[src/rtl/dm_access_ctrl.sv]
// MEM-stage data-memory access sequencer.
// It drives a req/gnt/rvalid handshake, stalls the pipeline while an access is in flight,
// registers load data for writeback and aborts an access that hangs past a cycle budget.
module dm_access_ctrl #(
  parameter int unsigned ADDR_W      = 16,
  parameter int unsigned DATA_W      = 32,
  parameter int unsigned TIMEOUT_CYC = 255
) (
  input  logic              clk,
  input  logic              rst,
  input  logic              req_valid_i,
  input  logic              req_we_i,
  input  logic [ADDR_W-1:0] req_addr_i,
  input  logic [DATA_W-1:0] req_wdata_i,
  input  logic [3:0]        req_be_i,
  input  logic              flush_i,
  output logic              dm_req_o,
  output logic              dm_we_o,
  output logic [ADDR_W-1:0] dm_addr_o,
  output logic [DATA_W-1:0] dm_wdata_o,
  output logic [3:0]        dm_be_o,
  input  logic              dm_gnt_i,
  input  logic              dm_rvalid_i,
  input  logic [DATA_W-1:0] dm_rdata_i,
  output logic              stall_o,
  output logic [DATA_W-1:0] load_data_o,
  output logic              load_valid_o,
  output logic              err_o
);

  // The counter only has to reach TIMEOUT_CYC-1, where it saturates.
  localparam int unsigned    CntW    = (TIMEOUT_CYC > 1) ? $clog2(TIMEOUT_CYC) : 1;
  localparam logic [CntW-1:0] CntLast = CntW'(TIMEOUT_CYC - 1);

  typedef enum logic [1:0] {StIdle, StReq, StWait, StDone} state_e;

  state_e            state_q;
  logic [CntW-1:0]   cnt_q;
  logic              drop_q;
  logic              dm_req_q;
  logic              dm_we_q;
  logic [ADDR_W-1:0] dm_addr_q;
  logic [DATA_W-1:0] dm_wdata_q;
  logic [3:0]        dm_be_q;
  logic [DATA_W-1:0] load_data_q;
  logic              load_valid_q;
  logic              err_q;

  logic            timeout_hit;
  logic [CntW-1:0] cnt_inc;

  // Budget check and saturating increment for the REQ+WAIT cycle counter.
  always_comb begin
    timeout_hit = (TIMEOUT_CYC != 0) && (cnt_q == CntLast);
    cnt_inc     = (cnt_q == CntLast) ? cnt_q : cnt_q + 1'b1;
  end

  // Access sequencer with registered handshake and result outputs.
  always_ff @(posedge clk) begin
    if (rst) begin
      state_q      <= StIdle;
      cnt_q        <= '0;
      drop_q       <= 1'b0;
      dm_req_q     <= 1'b0;
      dm_we_q      <= 1'b0;
      dm_addr_q    <= '0;
      dm_wdata_q   <= '0;
      dm_be_q      <= '0;
      load_data_q  <= '0;
      load_valid_q <= 1'b0;
      err_q        <= 1'b0;
    end else begin
      load_valid_q <= 1'b0;
      err_q        <= 1'b0;
      unique case (state_q)
        StIdle: begin
          if (req_valid_i && !flush_i) begin
            dm_we_q    <= req_we_i;
            dm_addr_q  <= req_addr_i;
            dm_wdata_q <= req_wdata_i;
            dm_be_q    <= req_be_i;
            cnt_q      <= '0;
            drop_q     <= 1'b0;
            dm_req_q   <= 1'b1;
            state_q    <= StReq;
          end
        end
        StReq: begin
          if (dm_gnt_i) begin
            dm_req_q <= 1'b0;
            if (dm_we_q) begin
              state_q <= StDone;
            end else if (dm_rvalid_i) begin
              load_data_q  <= dm_rdata_i;
              load_valid_q <= 1'b1;
              state_q      <= StDone;
            end else begin
              // Once granted the response must still be consumed, so a flush only marks it.
              drop_q  <= flush_i;
              cnt_q   <= cnt_inc;
              state_q <= StWait;
            end
          end else if (timeout_hit) begin
            dm_req_q    <= 1'b0;
            err_q       <= 1'b1;
            load_data_q <= '0;
            state_q     <= StDone;
          end else if (flush_i) begin
            dm_req_q <= 1'b0;
            state_q  <= StIdle;
          end else begin
            cnt_q <= cnt_inc;
          end
        end
        StWait: begin
          if (dm_rvalid_i) begin
            if (drop_q || flush_i) begin
              state_q <= StIdle;
            end else begin
              load_data_q  <= dm_rdata_i;
              load_valid_q <= 1'b1;
              state_q      <= StDone;
            end
          end else if (timeout_hit) begin
            err_q       <= 1'b1;
            load_data_q <= '0;
            state_q     <= StDone;
          end else begin
            cnt_q <= cnt_inc;
            if (flush_i) drop_q <= 1'b1;
          end
        end
        StDone: state_q <= StIdle;
        default: state_q <= StIdle;
      endcase
    end
  end

  // Stall starts combinationally in IDLE so the MEM instruction is frozen before REQ.
  always_comb begin
    stall_o = ((state_q == StIdle) && req_valid_i && !flush_i) ||
              (state_q == StReq) || (state_q == StWait);
  end

  assign dm_req_o     = dm_req_q;
  assign dm_we_o      = dm_we_q;
  assign dm_addr_o    = dm_addr_q;
  assign dm_wdata_o   = dm_wdata_q;
  assign dm_be_o      = dm_be_q;
  assign load_data_o  = load_data_q;
  assign load_valid_o = load_valid_q;
  assign err_o        = err_q;

endmodule

[config.mk]
export PLATFORM = asap7
export DESIGN_NAME = dm_access_ctrl
export DESIGN_NICKNAME = d
export VERILOG_FILES = /design/src/rtl/dm_access_ctrl.sv
export SDC_FILE = /design/constraint.sdc
export NUM_CORES = 1
export LEC_CHECK = 0
export BUFFER_PORTS_ARGS = -buffer_cell BUFx2_ASAP7_75t_R
export CAP_MARGIN = 20
export CORE_MARGIN = 0.75
export CORE_UTILIZATION = 46
export CORNER = BC
export DETAILED_ROUTE_END_ITERATION = 10
export PLACE_DENSITY = 0.83
export SETUP_SLACK_MARGIN = 10.0
export SYNTH_ARGS = -nofsm -noshare
export SYNTH_HDL_FRONTEND = slang
export SYNTH_SLANG_ARGS = --single-unit
export TNS_END_PERCENT = 30
[constraint.sdc]
# times in ps, capacitances in fF
create_clock -name clk -period 240 [get_ports clk]
set_input_delay 36 -clock clk [delete_from_list [all_inputs] [get_ports clk]]
set_output_delay 36 -clock clk [all_outputs]
set_load 0.5 [all_outputs]
[asap7_excerpts/config.mk]
# Some lines of asap7/config.mk
# The design's config.mk overrides what is set with ?=.
export DONT_USE_CELLS          = *x1p*_ASAP7* *xp*_ASAP7*
export DONT_USE_CELLS          += SDF* ICG*
export MIN_ROUTING_LAYER       ?= M2
export MIN_CLK_ROUTING_LAYER   ?= M4
export MAX_ROUTING_LAYER       ?= M7
[asap7_excerpts/tech.lef]
# Some lines of asap7/lef/asap7_tech_1x_201209.lef
LAYER M1
  TYPE ROUTING ;
  DIRECTION VERTICAL ;
  PITCH 0.036 ;
  WIDTH 0.018 ;
END M1
LAYER M2
  TYPE ROUTING ;
  DIRECTION HORIZONTAL ;
  WIDTH 0.018 ;
  PITCH 0.045 0.036 ;
END M2
LAYER M3
  TYPE ROUTING ;
  DIRECTION VERTICAL ;
  PITCH 0.036 ;
  WIDTH 0.018 ;
END M3
LAYER M4
  TYPE ROUTING ;
  DIRECTION HORIZONTAL ;
  PITCH 0.048 ;
  WIDTH 0.024 ;
END M4
LAYER M5
  TYPE ROUTING ;
  DIRECTION VERTICAL ;
  PITCH 0.048 ;
  WIDTH 0.024 ;
END M5
LAYER M6
  TYPE ROUTING ;
  DIRECTION HORIZONTAL ;
  PITCH 0.064 ;
  WIDTH 0.032 ;
END M6
LAYER M7
  TYPE ROUTING ;
  DIRECTION VERTICAL ;
  PITCH 0.064 ;
  WIDTH 0.032 ;
  TYPE ROUTING ;
  DIRECTION VERTICAL ;
END M7
# Some lines of asap7/lef/asap7sc7p5t_28_R_1x_220121a.lef
SITE asap7sc7p5t
  CLASS CORE ;
  SIZE 0.054 BY 0.270 ;
END asap7sc7p5t
[asap7_excerpts/setRC.tcl]
# Some lines of asap7/setRC.tcl
# kohm/um and fF/um, for estimates until the routed wires are extracted.
set_layer_rc -layer M2 -resistance 4.62311E-02 -capacitance 1.84542E-01
set_layer_rc -layer M3 -resistance 3.63251E-02 -capacitance 1.53955E-01
set_layer_rc -layer M4 -resistance 2.03083E-02 -capacitance 1.89434E-01
set_layer_rc -layer M5 -resistance 1.93005E-02 -capacitance 1.71593E-01
set_layer_rc -layer M6 -resistance 1.18619E-02 -capacitance 1.76146E-01
set_layer_rc -layer M7 -resistance 1.25311E-02 -capacitance 1.47030E-01
set_wire_rc -signal -resistance 3.23151E-02 -capacitance 1.73323E-01
set_wire_rc -clock -resistance 5.13971E-02 -capacitance 1.44549E-01
[asap7_excerpts/cells.lib]
/* Excerpt of the cell library that the flow read, with its values unchanged. It holds, for a
   selection of cell families, the type with the most instances after synthesis of run 1. Some cells
   of the worst setup path after layout of run 1 are included. Delay tables are given for some arcs
   of that path. The other tables are samples, cut to their first index points. All files have the
   units and conditions of the first. Other cells, attributes and tables are omitted. */
/* asap7/lib/NLDM/asap7sc7p5t_AO_RVT_FF_nldm_211120.lib.gz */
library (asap7sc7p5t_AO_RVT_FF_nldm_211120) {
  delay_model : table_lookup;
  capacitive_load_unit (1,ff);
  leakage_power_unit : "1pW";
  time_unit : "1ps";
  voltage_unit : "1V";
  nom_temperature : 0;
  nom_voltage : 0.77;
  operating_conditions (PVT_0P77V_0C) {
    process : 1;
    temperature : 0;
    voltage : 0.77;
  }
  cell (AO21x1_ASAP7_75t_R) {
    area : 0.08748;
    leakage_power () {
      value : 82.0151;
    }
    pin (Y) {
      direction : output;
      function : "(A1 * A2) + (B)";
    }
    pin (A1) {
      direction : input;
      capacitance : 0.620008;
      rise_capacitance : 0.620008;
      fall_capacitance : 0.611597;
    }
    pin (A2) {
      direction : input;
      capacitance : 0.634173;
      rise_capacitance : 0.634173;
      fall_capacitance : 0.634001;
    }
    pin (B) {
      direction : input;
      capacitance : 0.634463;
      rise_capacitance : 0.626818;
      fall_capacitance : 0.634463;
    }
  }
}
/* asap7/lib/NLDM/asap7sc7p5t_INVBUF_RVT_FF_nldm_220122.lib.gz */
library (asap7sc7p5t_INVBUF_RVT_FF_nldm_211120) {
  cell (BUFx2_ASAP7_75t_R) {
    area : 0.0729;
    leakage_power () {
      value : 86.9786;
    }
    pin (Y) {
      direction : output;
      function : "A";
    }
    pin (A) {
      direction : input;
      capacitance : 0.577042;
      rise_capacitance : 0.577042;
      fall_capacitance : 0.576706;
    }
  }
  cell (INVx1_ASAP7_75t_R) {
    area : 0.04374;
    leakage_power () {
      value : 32.6162;
    }
    pin (Y) {
      direction : output;
      function : "!A";
    }
    pin (A) {
      direction : input;
      capacitance : 0.683716;
      rise_capacitance : 0.683678;
      fall_capacitance : 0.683716;
    }
  }
}
/* asap7/lib/NLDM/asap7sc7p5t_OA_RVT_FF_nldm_211120.lib.gz */
library (asap7sc7p5t_OA_RVT_FF_nldm_211120) {
  power_lut_template (power_template_7x7_x1) {
    variable_1 : input_transition_time;
    variable_2 : total_output_net_capacitance;
  }
  cell (OA21x2_ASAP7_75t_R) {
    area : 0.10206;
    leakage_power () {
      value : 118.393;
    }
    pin (Y) {
      direction : output;
      function : "(A1 * B) + (A2 * B)";
      internal_power () {
        related_pin : "B";
        when : "(!A1 * A2)";
        rise_power (power_template_7x7_x1) {
          index_1 ("5, 10, 20");
          index_2 ("1.44, 2.88");
          values ( \
            "0.2211, 0.231332", \
            "0.215092, 0.224645", \
            "0.210249, 0.217085" \
          );
        }
      }
    }
    pin (A1) {
      direction : input;
      capacitance : 0.618357;
      rise_capacitance : 0.61012;
      fall_capacitance : 0.618357;
    }
    pin (A2) {
      direction : input;
      capacitance : 0.64849;
      rise_capacitance : 0.64849;
      fall_capacitance : 0.648421;
    }
    pin (B) {
      direction : input;
      capacitance : 0.636321;
      rise_capacitance : 0.636321;
      fall_capacitance : 0.629252;
    }
  }
}
/* asap7/lib/NLDM/asap7sc7p5t_SIMPLE_RVT_FF_nldm_211120.lib.gz */
library (asap7sc7p5t_SIMPLE_RVT_FF_nldm_250407) {
  lu_table_template (delay_template_7x7) {
    variable_1 : input_net_transition;
    variable_2 : total_output_net_capacitance;
  }
  cell (OR5x2_ASAP7_75t_R) {
    area : 0.13122;
    pin (Y) {
      direction : output;
      function : "(A) + (B) + (C) + (D) + (E)";
      timing () {
        related_pin : "E";
        timing_sense : positive_unate;
        timing_type : combinational;
        cell_fall (delay_template_7x7) {
          index_1 ("5, 10, 20, 40, 80, 160, 320");
          index_2 ("1.44, 2.88, 5.76, 11.52, 23.04, 46.08, 92.16");
          values ( \
            "38.7573, 42.3403, 48.0643, 57.3065, 72.8786, 100.977, 154.95", \
            "39.629, 43.2119, 48.9314, 58.1752, 73.7718, 101.849, 155.817", \
            "41.0687, 44.6497, 50.3752, 59.6173, 75.1861, 103.284, 157.262", \
            "43.5211, 47.094, 52.8211, 62.0677, 77.6479, 105.745, 159.718", \
            "46.9459, 50.6032, 56.4196, 65.7553, 81.4581, 109.614, 163.574", \
            "51.8719, 55.6202, 61.5951, 71.183, 87.1176, 115.505, 169.602", \
            "60.4413, 64.4383, 70.7547, 80.7587, 97.1399, 125.764, 180.017" \
          );
        }
      }
    }
    pin (A) {
      direction : input;
      capacitance : 0.567263;
      rise_capacitance : 0.567263;
      fall_capacitance : 0.565762;
    }
    pin (B) {
      direction : input;
      capacitance : 0.522543;
      rise_capacitance : 0.511176;
      fall_capacitance : 0.522543;
    }
    pin (C) {
      direction : input;
      capacitance : 0.520554;
      rise_capacitance : 0.508496;
      fall_capacitance : 0.520554;
    }
    pin (D) {
      direction : input;
      capacitance : 0.52043;
      rise_capacitance : 0.507623;
      fall_capacitance : 0.52043;
    }
    pin (E) {
      direction : input;
      capacitance : 0.562403;
      rise_capacitance : 0.54886;
      fall_capacitance : 0.562403;
    }
  }
}
/* asap7/lib/NLDM/asap7sc7p5t_SEQ_RVT_FF_nldm_220123.lib */
library (asap7sc7p5t_SEQ_RVT_FF_nldm_220123) {
  lu_table_template (delay_template_7x7) {
    variable_1 : input_net_transition;
    variable_2 : total_output_net_capacitance;
  }
  power_lut_template (passive_power_template_7x1) {
    variable_1 : input_transition_time;
  }
  cell (DFFHQNx1_ASAP7_75t_R) {
    area : 0.2916;
    leakage_power () {
      value : 150.698;
    }
    pin (QN) {
      direction : output;
      function : "IQN";
      timing () {
        related_pin : "CLK";
        timing_sense : non_unate;
        timing_type : rising_edge;
        cell_fall (delay_template_7x7) {
          index_1 ("5, 10, 20, 40, 80, 160, 320");
          index_2 ("0.72, 1.44, 2.88, 5.76, 11.52, 23.04, 46.08");
          values ( \
            "32.221, 35.789, 41.5655, 50.4255, 65.2031, 92.4605, 145.878", \
            "33.746, 37.3171, 43.095, 51.954, 66.7169, 93.9906, 147.409", \
            "36.461, 40.0331, 45.8049, 54.6668, 69.46, 96.7046, 150.123", \
            "40.3932, 43.9543, 49.7248, 58.5865, 73.3693, 100.627, 154.045", \
            "45.564, 49.1282, 54.8955, 63.7651, 78.5317, 105.809, 159.231", \
            "52.3004, 55.8437, 61.6145, 70.4879, 85.2735, 112.537, 165.966", \
            "60.604, 64.1543, 69.9242, 78.7897, 93.5819, 120.861, 174.31" \
          );
        }
      }
    }
    pin (CLK) {
      direction : input;
      capacitance : 0.52201;
      rise_capacitance : 0.517449;
      fall_capacitance : 0.52201;
      internal_power () {
        when : "(!D * !QN)";
        fall_power (passive_power_template_7x1) {
          index_1 ("5, 10, 20");
          values ( \
            "0.729938, 0.724046, 0.718802" \
          );
        }
      }
    }
    pin (D) {
      direction : input;
      capacitance : 0.62135;
      rise_capacitance : 0.62135;
      fall_capacitance : 0.619256;
    }
    ff (IQN,IQNN) {
      clocked_on : "CLK";
      next_state : "!D";
    }
  }
}
## Cells and area after synthesis of run 1, for the excerpt's cell types

Cells by type:

| cell type | count | total area (sq um) |
|---|---|---|
| INVx1 | 103 | 4.505 |
| DFFHQNx1 | 99 | 28.868 |
| OA21x2 | 67 | 6.838 |
| AO21x1 | 62 | 5.424 |
| BUFx2 | 40 | 2.916 |
| OR5x2 | 1 | 0.131 |
| types not in the excerpt (24) | 162 | 17.379 |
| total | 534 | 66.062 |

## Cell delays on the worst setup path of the routed design of run 1

Loads are pin plus wire capacitance. Wire resistance can move a delay away from a plain table lookup.

| launch | value |
|---|---|
| path kind | reg-to-reg |
| clock arrival at the launching flip-flop | 49.0 ps |

Arcs:

| cell type | arc | edges | wire delay to the input (ps) | input slew (ps) | fanout | load capacitance (fF) | cell delay (ps) | output arrival (ps) |
|---|---|---|---|---|---|---|---|---|
| DFFHQNx1 | CLK->QN | rise->fall | 0.0 | 21.0 | 2 | 1.54 | 40.6 | 89.6 |
| OR4x1 | C->Y | fall->fall | 0.1 | 18.0 | 3 | 2.85 | 34.6 | 124.4 |
| OR5x2 | E->Y | fall->fall | 0.3 | 21.1 | 2 | 1.42 | 41.1 | 165.8 |
| AO32x1 | A3->Y | fall->fall | 0.1 | 13.5 | 8 | 7.29 | 40.9 | 206.9 |
| OA211x2 | B->Y | fall->fall | 0.6 | 41.8 | 1 | 1.27 | 37.4 | 244.9 |
| OAI22x1 | B2->Y | fall->rise | 0.1 | 10.7 | 1 | 0.96 | 11.4 | 256.4 |

| end of the path | value |
|---|---|
| arrival | 256.5 ps |
| data required time | 277.3 ps |
| slack | 20.8 ps |

==> results of run 1 <==
==> cells in the final DEF (no fill, tap or decap), types with 2 or more instances in the layout <==
master / synthesis / layout
AND2x2: 7 / 6
AND3x1: 37 / 37
AO21x1: 62 / 62
AO32x1: 5 / 5
AOI21x1: 7 / 7
AOI22x1: 2 / 2
BUFx12: 0 / 3
BUFx2: 40 / 182
BUFx3: 0 / 15
BUFx4: 0 / 9
BUFx6f: 1 / 4
DFFHQNx1: 99 / 99
INVx1: 103 / 103
NAND2x1: 8 / 8
NOR2x1: 6 / 6
OA211x2: 59 / 59
OA21x2: 67 / 67
OAI21x1: 4 / 4
OAI22x1: 2 / 2
OR2x2: 3 / 3
OR3x1: 10 / 10
==> report_power, final <==
group	total (mW)	switching (mW)	leakage (nW)	internal [mW]
sequential	0.699	0.0144	16.2	0.684
clock	0.399	0.209	1.59	0.190
combinational	0.367	0.177	35.2	0.191
total	1.46	0.400	53.0	1.07
==> synthesized netlist by cell type <==
library cell | number | share of area, %
AND2x2 | 7 | 0.93
AND3x1 | 37 | 4.9
AND4x1 | 1 | 0.15
AO211x2 | 1 | 0.35
AO21x1 | 62 | 8.2
AO21x2 | 1 | 0.15
AO221x1 | 1 | 0.22
AO32x1 | 5 | 0.88
AOI21x1 | 7 | 1.2
AOI221x1 | 1 | 0.31
AOI22x1 | 2 | 0.44
BUFx2 | 40 | 4.4
BUFx6f | 1 | 0.22
DFFHQNx1 | 99 | 44
INVx1 | 103 | 6.8
NAND2x1 | 8 | 1.1
NAND3x1 | 1 | 0.24
NOR2x1 | 6 | 0.79
OA211x2 | 59 | 10
OA21x2 | 67 | 10
OA22x2 | 1 | 0.22
OA31x2 | 1 | 0.33
OAI21x1 | 4 | 0.71
OAI22x1 | 2 | 0.44
OR2x2 | 3 | 0.40
OR2x4 | 1 | 0.18
OR3x1 | 10 | 1.3
OR4x1 | 1 | 0.15
OR5x2 | 1 | 0.20
XNOR2x2 | 1 | 0.24
==> final cells by class <==
cell class	instances	share of cell area (%)
multi-input combinational	291	35.9
sequential	99	35.0
timing repair buffer	199	18.2
inverter	103	5.46
tap	88	3.11
clock buffer	14	2.14
clock inverter	2	0.212
==> layer usage <==
metal	routed length, microns	track usage, %	vias to the layer above
M3	706	19.2	433
M6	0	0	0
M4	208	4.55	103
M2	556	22.8	2824
M5	83	4.65	0
M1	-	-	2148
M7	0	0	-
==> cell families after synthesis <==
logic type	count (synthesis)
AOI/OAI and AO/OA	214
DFF	99
xor gates and xnor gates	1
and+or+nand+nor	76
buffers and inverters	144
==> repair_timing <==
item,CTS,global route
endpoints found under the setup margin,1,0
setup buffers,0,0
hold endpoints to repair,0,1
hold buffers,0,1
resized for setup,1,0
==> sequential cells by signal (all words and copies together) (netlist names), 2 cells and up <==
signal / cells
cnt_q: 8
dm_be_o: 4
state_q: 2
dm_addr_o: 16
dm_wdata_o: 32
load_data_o: 32
==> through the flow <==
stage                     setup WS, ps  std cells  util [%]  hold WS [ps]  power (mW)
after global placement            28.7        779      56.8          38.7        1.08
after CTS                         20.8        795      58.2        0.0769        1.47
final                             20.8        796      58.2          3.86        1.46
after detailed placement          26.5        779      56.8          39.8        1.09
after floorplan                   16.5        534         -          35.5       0.986
after global routing              15.0        796      58.2          1.08        1.50
==> path summary, 6_finish.rpt <==
| kind | startpoint | endpoint |
|---|---|---|
| worst max-delay path | cnt_q[5] | cnt_q[1] |
| worst min-delay path | rst | dm_req_o |
| worst max register to register | cnt_q[5] | cnt_q[1] |
| worst min register to register | cnt_q[0] | cnt_q[0] |
==> results by stage, run 1 <==
Outcome:
- The run finished with clean final reports.

Yosys:
- The number of warnings printed during yosys synthesis is 1.
- The post-synthesis sequential element count is slightly below 100.
- The synthesized netlist devotes 0% of its cell area to adder and majority cells.
- The synthesized netlist occupies a cell area of 66.1 sq um.
- The count of cell types in the netlist is 30.
- The basic-gate share of the synthesized area counting and, or, nand and nor cells is about a tenth.
- The complex-gate fraction of the synthesized area is 34.3%.
- The largest family of logic cells by synthesized area is compound AO/OA/AOI/OAI gates.
- The number of nets produced by synthesis is around 630.
- The sequential share of the synthesized area is roughly 44%.
- The post-synthesis area per instance is 0.124 sq um.
- Of the total synthesized cell area, the portion taken by XOR and XNOR cells is less than 1%.
- The synthesized instance count is 534.

Critical path:
- For the worst setup path, the data arrival time is approximately 260 ps.
- Counting buffers and inverters, the worst setup path is 5 cells deep.
- The critical path goes through OR4x1, OR5x2, AO32x1, OA211x2, OAI22x1.
- The worst setup path is launched from a flip-flop.
- The reg-to-reg setup timing slack is 21 ps.
- The largest fanout on the critical path is 8.
- Counting cells, the worst reg-to-reg path comes to 5.
- The critical path endpoint category is a flip-flop.
- In this design, the stage delay of the slowest critical-path cell is just over 40 ps.
- The required time at the worst-slack endpoint is roughly 280 ps.
- The kind of cell adding the most delay to the critical path is compound AO/OA/AOI/OAI gates.
- The total buffers and inverters traversed by the critical path is 0.
- Among all stages on the critical path, the largest delay is contributed by OR5x2.
- The critical path is of the flip-flop to flip-flop type.

STA:
- Setup repair after global routing left no endpoint under its margin.
- The final max-slew violation count came to 0.
- The clock period could shrink to ~220 ps.
- Dividing the final minimum period by the clock period gives 91.3%.
- The final total negative setup slack is 0 ps.
- The number of failing hold endpoints at the final stage came to 0.
- The slew at the pin closest to its max-slew limit is approximately 96 ps.
- For this run, the top clock speed supported by timing is about 4600 MHz.
- The count of endpoints failing setup in the final report is 0.
- The worst slew margin relative to its limit is between 60% and 70%.
- Clock skew on the completed layout was measured at roughly 3.3 ps.

Pwr:
- Dividing total power by cell area gives a power density of between 15000 and 20000 nW/um^2.
- The static leakage power is ~53 nW.
- The worst supply voltage drop on vdd is ~0.0044 V.

Drt:
- After detailed routing, the average wire length per cell comes to ~2.0 microns.
- The number of vias after detailed routing is 5508.
- In the routed design, unresolved DRC markers number 0.
- The DRC violation total after the first TritonRoute iteration is approximately 150.
- The number of iterations in the first detailed-routing pass is 4.
- The final antenna-violating net count is 0.
- Using the TritonRoute via totals, the vias-per-cell ratio works out to between 6 and 7.
- The aggregate routed wire length is approximately 1.6 mm.

Clock network:
- TritonCTS built the clock tree.
- The number of buffers inserted during clock tree synthesis is 9.
- Counting along the longest clock path gives a buffer depth of 2.
- The CTS clock-pin slew for the worst setup and hold paths is around 21 ps.
- The clock latency on the worst-skew pair is 49 ps.
- The clock root buffer is BUFx4.
- In this run the number of H-tree levels came out at 3.
- The count of clock tree sinks is ~100.

Layout:
- Compared with the post-synthesis result, the final layout area differs by 25.0%.
- The net total in the final layout is slightly below 800.
- Across the whole layout, storage elements account for around 29 sq um.
- Of the cells placed in the final design, the portion with a size suffix greater than 1 is around half.
- The multi-input combinational cells in the finished layout cover a total of about 30 sq um.
- Once layout is done, the placed cells without fillers occupy about 83 sq um.
- After filler insertion, the fill cell instance count of the layout stands at 750.
- The total inserted antenna cells is 0.

Floorplan:
- The initialized floorplan defines 44 standard-cell rows.
- In this run the horizontal extent of the chip is 13.5 microns.
- The total area inside the core boundary comes to 142 sq um.
- During I/O placement, the number of pins put on the boundary was 180.
- The area enclosed by the die boundary is 182 sq um.
- From bottom edge to top edge, the die measures between 10 and 15 microns.
- The initial standard-cell utilization of the core is between 40% and 50%.

Place:
- In this run the cell area measured after placement is 80.5 sq um.
- The number of buffers inserted by port buffering is roughly 180.
- The placer's final routability congestion estimate is 0.583.
- Detailed placement finished with a half-perimeter wire length of 1.14 mm.

Global routing:
- The first global-routing pass estimated ~2.4 mm of wire.
- The combined global-route utilization of all metal layers is between 10% and 20%.
- Entering global routing, the biggest net connects 42 pins.
- The total congestion overflow is 0.
- The via count of the first global-routing pass is 5312.

Min path:
- The worst hold path cell count is 2.
- The path class of the tightest hold or removal check is input pin to flip-flop.

Run:
- The tool flagged a number of max-cap violations equal to 0.
(Power assumes the default switching activity.)
==> run 2, diff against run 1 <==
Settings changed: CTS_BUF_LIST set to BUFx8_ASAP7_75t_R.
==> results by stage, run 2 (synthesized netlist as in run 1, its figures left out) <==
Critical path:
- The total buffers and inverters traversed by the critical path is 0 (unchanged).
- The endpoint of the worst register-to-register path is cnt_q[1].
- The number of cell instances on the worst register-to-register path is 5 (unchanged).
- The category of the critical setup timing path is flip-flop to flip-flop.
- STA classifies the critical path startpoint as a flip-flop.
- The startpoint identified for the worst register-to-register timing path is cnt_q[5].
- The signal on the critical path passes through OR4x1, OR5x2, AO32x1, OA211x2, OAI22x1.
- The data arrival time of the critical path is 247 ps (-9 ps).
- The required time at the worst-slack endpoint is 270 ps (-7 ps).
- The reg-to-reg setup timing slack is 23 ps (+2 ps).
- The critical path's slowest cell is OR5x2.
- The peak per-stage delay on the critical path is 41 ps (about the same).
- The largest fanout on the critical path is 8 (unchanged).
- Broken down by cell family, the worst path's largest delay share belongs to compound AO/OA/AOI/OAI gates.
- STA classifies the critical path endpoint as a flip-flop.

Min path:
- The worst hold path terminates at load_valid_o.
- The worst hold path cell count is 2 (unchanged).
- The source of the worst hold timing path is dm_rvalid_i.
- In this run the worst hold path is classified as input pin to flip-flop.

Drt:
- The M3 wirelength from detailed routing is 707 microns (+0.14%).
- The routed wire length per instance is 1.95 microns (-0.13%).
- The routed wire length on M4 came to 211 microns (+1.4%).
- The number of vias after detailed routing is 5532 (+0.44%).
- The aggregate routed wire length is 1.55 mm (-0.26%).
- The final antenna-violating net count is 0 (unchanged).
- The DRC violation total after the first TritonRoute iteration was 125 (-16%).
- The wire length the detailed router placed on M2 was 550 microns (-1.1%).
- The count of unresolved DRC violations after routing is 0 (unchanged).
- The number of iterations in the first detailed-routing pass was 4 (unchanged).
- The via-per-instance ratio is 6.96 (+0.56%).

Clock network:
- The number of buffers inserted during clock tree synthesis is 9 (unchanged).
- The post-CTS setup buffer count is 0 (unchanged).
- The maximum clock insertion buffer count is 2 (unchanged).
- The clock root buffer is BUFx8.
- The number of hold buffers added after CTS is 0 (unchanged).
- The CTS clock-pin slew for the worst setup and hold paths came to 14 ps (-7 ps).
- The TritonCTS clock tree is built.
- The number of H-tree branching levels is 3 (unchanged).
- The number of cells upsized or downsized after cts came to 0 (-1).
- The count of clock tree sinks is 99 (unchanged).
- The clock latency on the worst-skew pair is 42 ps (-7 ps).

STA:
- The worst clock skew came to 2.57 ps (-0.737 ps).
- Setup repair after global routing left no endpoint under its margin.
- The slew at the pin closest to its max-slew limit is 98.8 ps (+2.56 ps).
- The final max-slew violation count is 0 (unchanged).
- The number of failing hold endpoints at the final stage is 0 (unchanged).
- The post-route clock period utilization is 90.3% (-1.0 points).
- The maximum frequency from static timing analysis is 4610 MHz (+1.1%).
- The count of endpoints failing setup in the final report came to 0 (unchanged).
- The final total negative setup slack is 0 ps (unchanged).
- The minimum period implied by the final worst setup slack is 217 ps (-2.48 ps).
- The worst slew margin relative to its limit is 69.1% (-0.80 points).

Place:
- The number of buffers inserted by port buffering was 179 (unchanged).
- The placer's final routability congestion estimate came to 0.583 (unchanged).
- The total cell area at the placement stage is 80.5 sq um (unchanged).
- The half-perimeter wire length after placement was 1.14 mm (unchanged).

Pwr:
- The worst supply voltage drop on vdd is 0.00464 V (+6.1%).
- The total power per unit cell area came to 17800 nW/um^2 (+0.18%).
- The total design power is 1.47 mW (+0.18%).
- The static leakage power came to 53.0 nW (unchanged).

Layout:
- The fraction of layout cells with a size suffix above 1 is 50.2% (-0.35 points).
- In the layout the commonest cells are BUFx2, INVx1, DFFHQNx1, OA21x2, AO21x1.
- The net total in the final layout was 793 (-0.13%).
- The layout overhead on the synthesized area is 25.0% (unchanged).
- Leaving out fill and tap cells, the most frequent cell in the layout is BUFx2.
- The final design instance area without fill is 82.6 sq um (unchanged).
- The total inserted antenna cells came to 0 (unchanged).
- The final core area utilization is 58.2% (unchanged).

Global routing:
- The combined global-route utilization of all metal layers is 10.4% (-0.028 points).
- The total congestion overflow is 0 (unchanged).
- The global-route wire length before repair came to 2.43 mm (-0.16%).
- The largest net degree at the start of global routing is 42 (unchanged).
- The via count of the first global-routing pass is 5293 (-0.36%).

Floorplan:
- The vertical extent of the die is 13.5 microns (unchanged).
- The core region area was 142 sq um (unchanged).
- The initial standard-cell utilization of the core came to 46.6% (unchanged).
- The number of I/O pins is 180 (unchanged).
- The number of placement rows is 44 (unchanged).
- The area enclosed by the die boundary is 182 sq um (unchanged).
- The die width is 13.5 microns (unchanged).

Run:
- The max-cap check violation count is 0 (unchanged).

Outcome:
- The run finished with clean final reports.
[run 2: final cells by class]
cell class | instances | area (sq um)
fillers | 749 | 59.2
well taps | 88 | 2.57
clock inverters | 7 | 0.437
clock buffers | 9 | 1.57
multi-input cells | 291 | 29.7
repair buffers | 198 | 14.9
flip-flops and latches | 99 | 28.9
inverters | 103 | 4.51
[run 2: worst max-delay path by stage]
stage          depth (start not counted)  slack (ps)        from        to
2_1_floorplan                          6          17    cnt_q[3]  cnt_q[1]
3_3_place_gp                           5          29    cnt_q[5]  cnt_q[1]
3_5_place_dp                           5          26    cnt_q[5]  cnt_q[1]
4_1_cts                                5          16  state_q[0]   stall_o
5_1_grt                                5          19    cnt_q[5]  cnt_q[1]
6_report                               5          23    cnt_q[5]  cnt_q[1]
[run 2: where the power goes]
group	total, mW	switching (mW)	internal, mW
clock	0.397	0.216	0.181
combinational	0.367	0.176	0.190
sequential	0.703	0.0145	0.689
total	1.47	0.407	1.06
[run 2: stage by stage]
step                      worst slack (ps)  hold slack, ps  std cells
after floorplan                       16.5            35.5        534
after global placement                28.7            38.7        779
after detailed placement              26.5            39.8        779
after CTS                             16.2            9.46        795
after global routing                  18.7            8.81        795
final                                 23.3            11.2        795
[run 2: worst reg2reg max path: cells and delay by family, from the launching register on]
| kind | cells | stage delay (ps) |
|---|---|---|
| DFF | 1 | 39 |
| and+or+nand+nor | 2 | 76 |
| AOI/OAI and AO/OA | 3 | 90 |
[run 2: layer usage]
metal  part of all wire, %  track usage, %
M2                      35            22.9
M3                      46            19.1
M4                      14            4.55
M5                     5.2            4.58
M6                       0               0
M7                       0               0
==> run 3, diff against run 2 <==
==> constraint.sdc (replaced) <==
# times in ps, capacitances in fF
create_clock -name clk -period 240 [get_ports clk]
set_input_delay 36 -clock clk [delete_from_list [all_inputs] [get_ports clk]]
set_output_delay 36 -clock clk [all_outputs]
set_load 5 [all_outputs]
==> results by stage, run 3 (synthesized netlist as in run 1, its figures left out) <==
STA:
- Setup repair after global routing left no endpoint under its margin.
- The maximum frequency from static timing analysis is 4620 MHz (about the same).
- The count of endpoints failing setup in the final report is 0 (unchanged).
- The final max-slew violation count was 0 (unchanged).
- The post-route clock period utilization is 90.3% (about the same).
- The worst clock skew is 2.58 ps (+0.00989 ps).
- The slew at the pin closest to its max-slew limit is 99.0 ps (+0.120 ps).
- The worst slew margin relative to its limit is 69.1% (about the same).
- The smallest hold slack is 11.2 ps (+0.0444 ps).
- The worst setup margin was 23.3 ps (+0.0582 ps).
- The number of failing hold endpoints at the final stage is 0 (unchanged).
- The final total negative setup slack is 0 ps (unchanged).
- The minimum period implied by the final worst setup slack is 217 ps (-0.0582 ps).

Critical path:
- The critical path endpoint category is a flip-flop.
- The largest fanout on the critical path is 8 (unchanged).
- The reg-to-reg setup timing slack was 23 ps (about the same).
- By startpoint and endpoint, the worst setup path is classified as flip-flop to flip-flop.
- The number of cell instances on the worst register-to-register path came to 5 (unchanged).
- The first element of the critical path is cnt_q[5].
- The data arrival time of the critical path is 247 ps (about the same).
- The critical register-to-register path startpoint is cnt_q[5].
- The launching element type of the critical path is a flip-flop.
- The required time at the worst-slack endpoint came to 270 ps (about the same).

Place:
- The pre-CTS worst setup slack was 26.5 ps (unchanged).
- The half-perimeter wire length after placement is 1.14 mm (unchanged).
- The placer's final routability congestion estimate came to 0.583 (unchanged).
- The number of buffers inserted by port buffering came to 179 (unchanged).
- The total placed cells including tap cells is 779 (unchanged).
- The total cell area at the placement stage is 80.5 sq um (unchanged).

Pwr:
- The total power per unit cell area is 18600 nW/um^2 (+4.6%).
- The static leakage power is 53.0 nW (unchanged).
- The worst supply voltage drop on vdd is 0.00467 V (+0.64%).
- The design internal power is 1.06 mW (+0.19%).
- The share of power burned in combinational logic is 28.3% (+3.3 points).
- The clock share of power is 25.9% (-1.2 points).
- The proportion of power drawn by flip-flops and latches came to 45.8% (-2.1 points).
- The switching part of the total is 30.8% (+3.0 points).
- The total design power is 1.53 mW (+4.6%).
- The net switching component of the power is 472 uW (+16%).

Drt:
- The number of iterations in the first detailed-routing pass is 4 (unchanged).
- The count of unresolved DRC violations after routing came to 0 (unchanged).
- The via-per-instance ratio is 6.96 (about the same).
- The DRC violation total after the first TritonRoute iteration is 129 (+3.2%).
- The aggregate routed wire length is 1.55 mm (about the same).
- The final antenna-violating net count is 0 (unchanged).
- The number of vias after detailed routing is 5534 (+0.036%).
- The routed wire length per instance came to 1.95 microns (about the same).

Clock network:
- TritonCTS built the clock tree.
- The clock latency on the worst-skew pair came to 42 ps (about the same).
- The number of buffers inserted during clock tree synthesis is 9 (unchanged).
- The number of hold buffers added after CTS is 0 (unchanged).
- The cell sitting at the root of the clock tree is a BUFx8.
- The maximum clock insertion buffer count came to 2 (unchanged).
- The post-CTS setup buffer count is 0 (unchanged).
- The number of H-tree branching levels is 3 (unchanged).
- The count of clock tree sinks is 99 (unchanged).
- The CTS clock-pin slew for the worst setup and hold paths came to 14 ps (about the same).

Layout:
- The count of filler cells inserted in the layout is 749 (unchanged).
- The fraction of layout cells with a size suffix above 1 is 50.2% (unchanged).
- The total inserted antenna cells is 0 (unchanged).
- The library cell used most frequently in the layout, excluding fill and tap cells, is BUFx2.
- The net total in the final layout is 793 (unchanged).
- The final design instance area without fill is 82.6 sq um (unchanged).
- The top cell types in the final layout, fill and taps aside, are BUFx2, INVx1, DFFHQNx1, OA21x2, AO21x1.
- The final core area utilization is 58.2% (unchanged).
- The layout overhead on the synthesized area is 25.0% (unchanged).
- The final instance count without filler cells is 795 (unchanged).

Floorplan:
- The area enclosed by the die boundary is 182 sq um (unchanged).
- The core region area is 142 sq um (unchanged).
- The number of placement rows is 44 (unchanged).
- The die width is 13.5 microns (unchanged).
- The initial standard-cell utilization of the core is 46.6% (unchanged).
- The vertical extent of the die is 13.5 microns (unchanged).
- The number of I/O pins is 180 (unchanged).

Global routing:
- The global-route wire length before repair is 2.43 mm (-0.12%).
- The via count of the first global-routing pass is 5288 (-0.094%).
- The combined global-route utilization of all metal layers was 10.4% (about the same).
- The total congestion overflow is 0 (unchanged).
- The largest net degree at the start of global routing is 42 (unchanged).

Outcome:
- The flow ran to the end, and the final reports show no timing, DRC or antenna violations.

Run:
- The max-cap check violation count was 0 (unchanged).

Min path:
- The type of the tightest min-delay check is input pin to flip-flop.
- The worst hold path cell count is 2 (unchanged).
- In this run the most critical hold path is launched from dm_rvalid_i.
## run 3: cell counts in the layout (fill, tap and decap cells not counted)
Identical to the previous run, type by type.
## run 3: worst paths after layout
kind | end
max | cnt_q[1]
min | load_valid_o
max reg2reg | cnt_q[1]
min reg2reg | cnt_q[0]
## run 3: routing by layer
metal,vias up,track usage (%),routed length [microns]
M4,105,4.55,209
M5,2,4.58,82
M6,2,0,0
M7,-,0,0
M1,2146,-,-
M2,2821,22.8,552
M3,458,19.2,706
## run 3: what timing repair did
item,in CTS,in global routing
gates resized for setup,1,0
endpoints found under the setup margin,1,0
hold endpoints to repair,0,0
## run 3: layout make-up
class	instances	area, sq um	share of cell area [%]
tap	88	2.57	3.11
sequential	99	28.9	35.0
clock buffer	9	1.57	1.91
clock inverter	7	0.437	0.530
multi-input combinational	291	29.7	35.9
inverter	103	4.51	5.46
timing repair buffer	198	14.9	18.1
## run 3: power by group through the flow
stage	sequential [mW]	combinational [mW]	clock, mW
after floorplan	0.724	0.327	0
after global placement	0.724	0.427	0
after detailed placement	0.724	0.432	0
after CTS	0.704	0.434	0.402
after global routing	0.705	0.450	0.418
final	0.703	0.434	0.398
## run 3: worst max-delay path: stages, from the launching register on
cell and delay (ps):
DFFHQNx1 39, OR4x1 35, OR5x2 41, AO32x1 41, OA211x2 37, OAI22x1 11
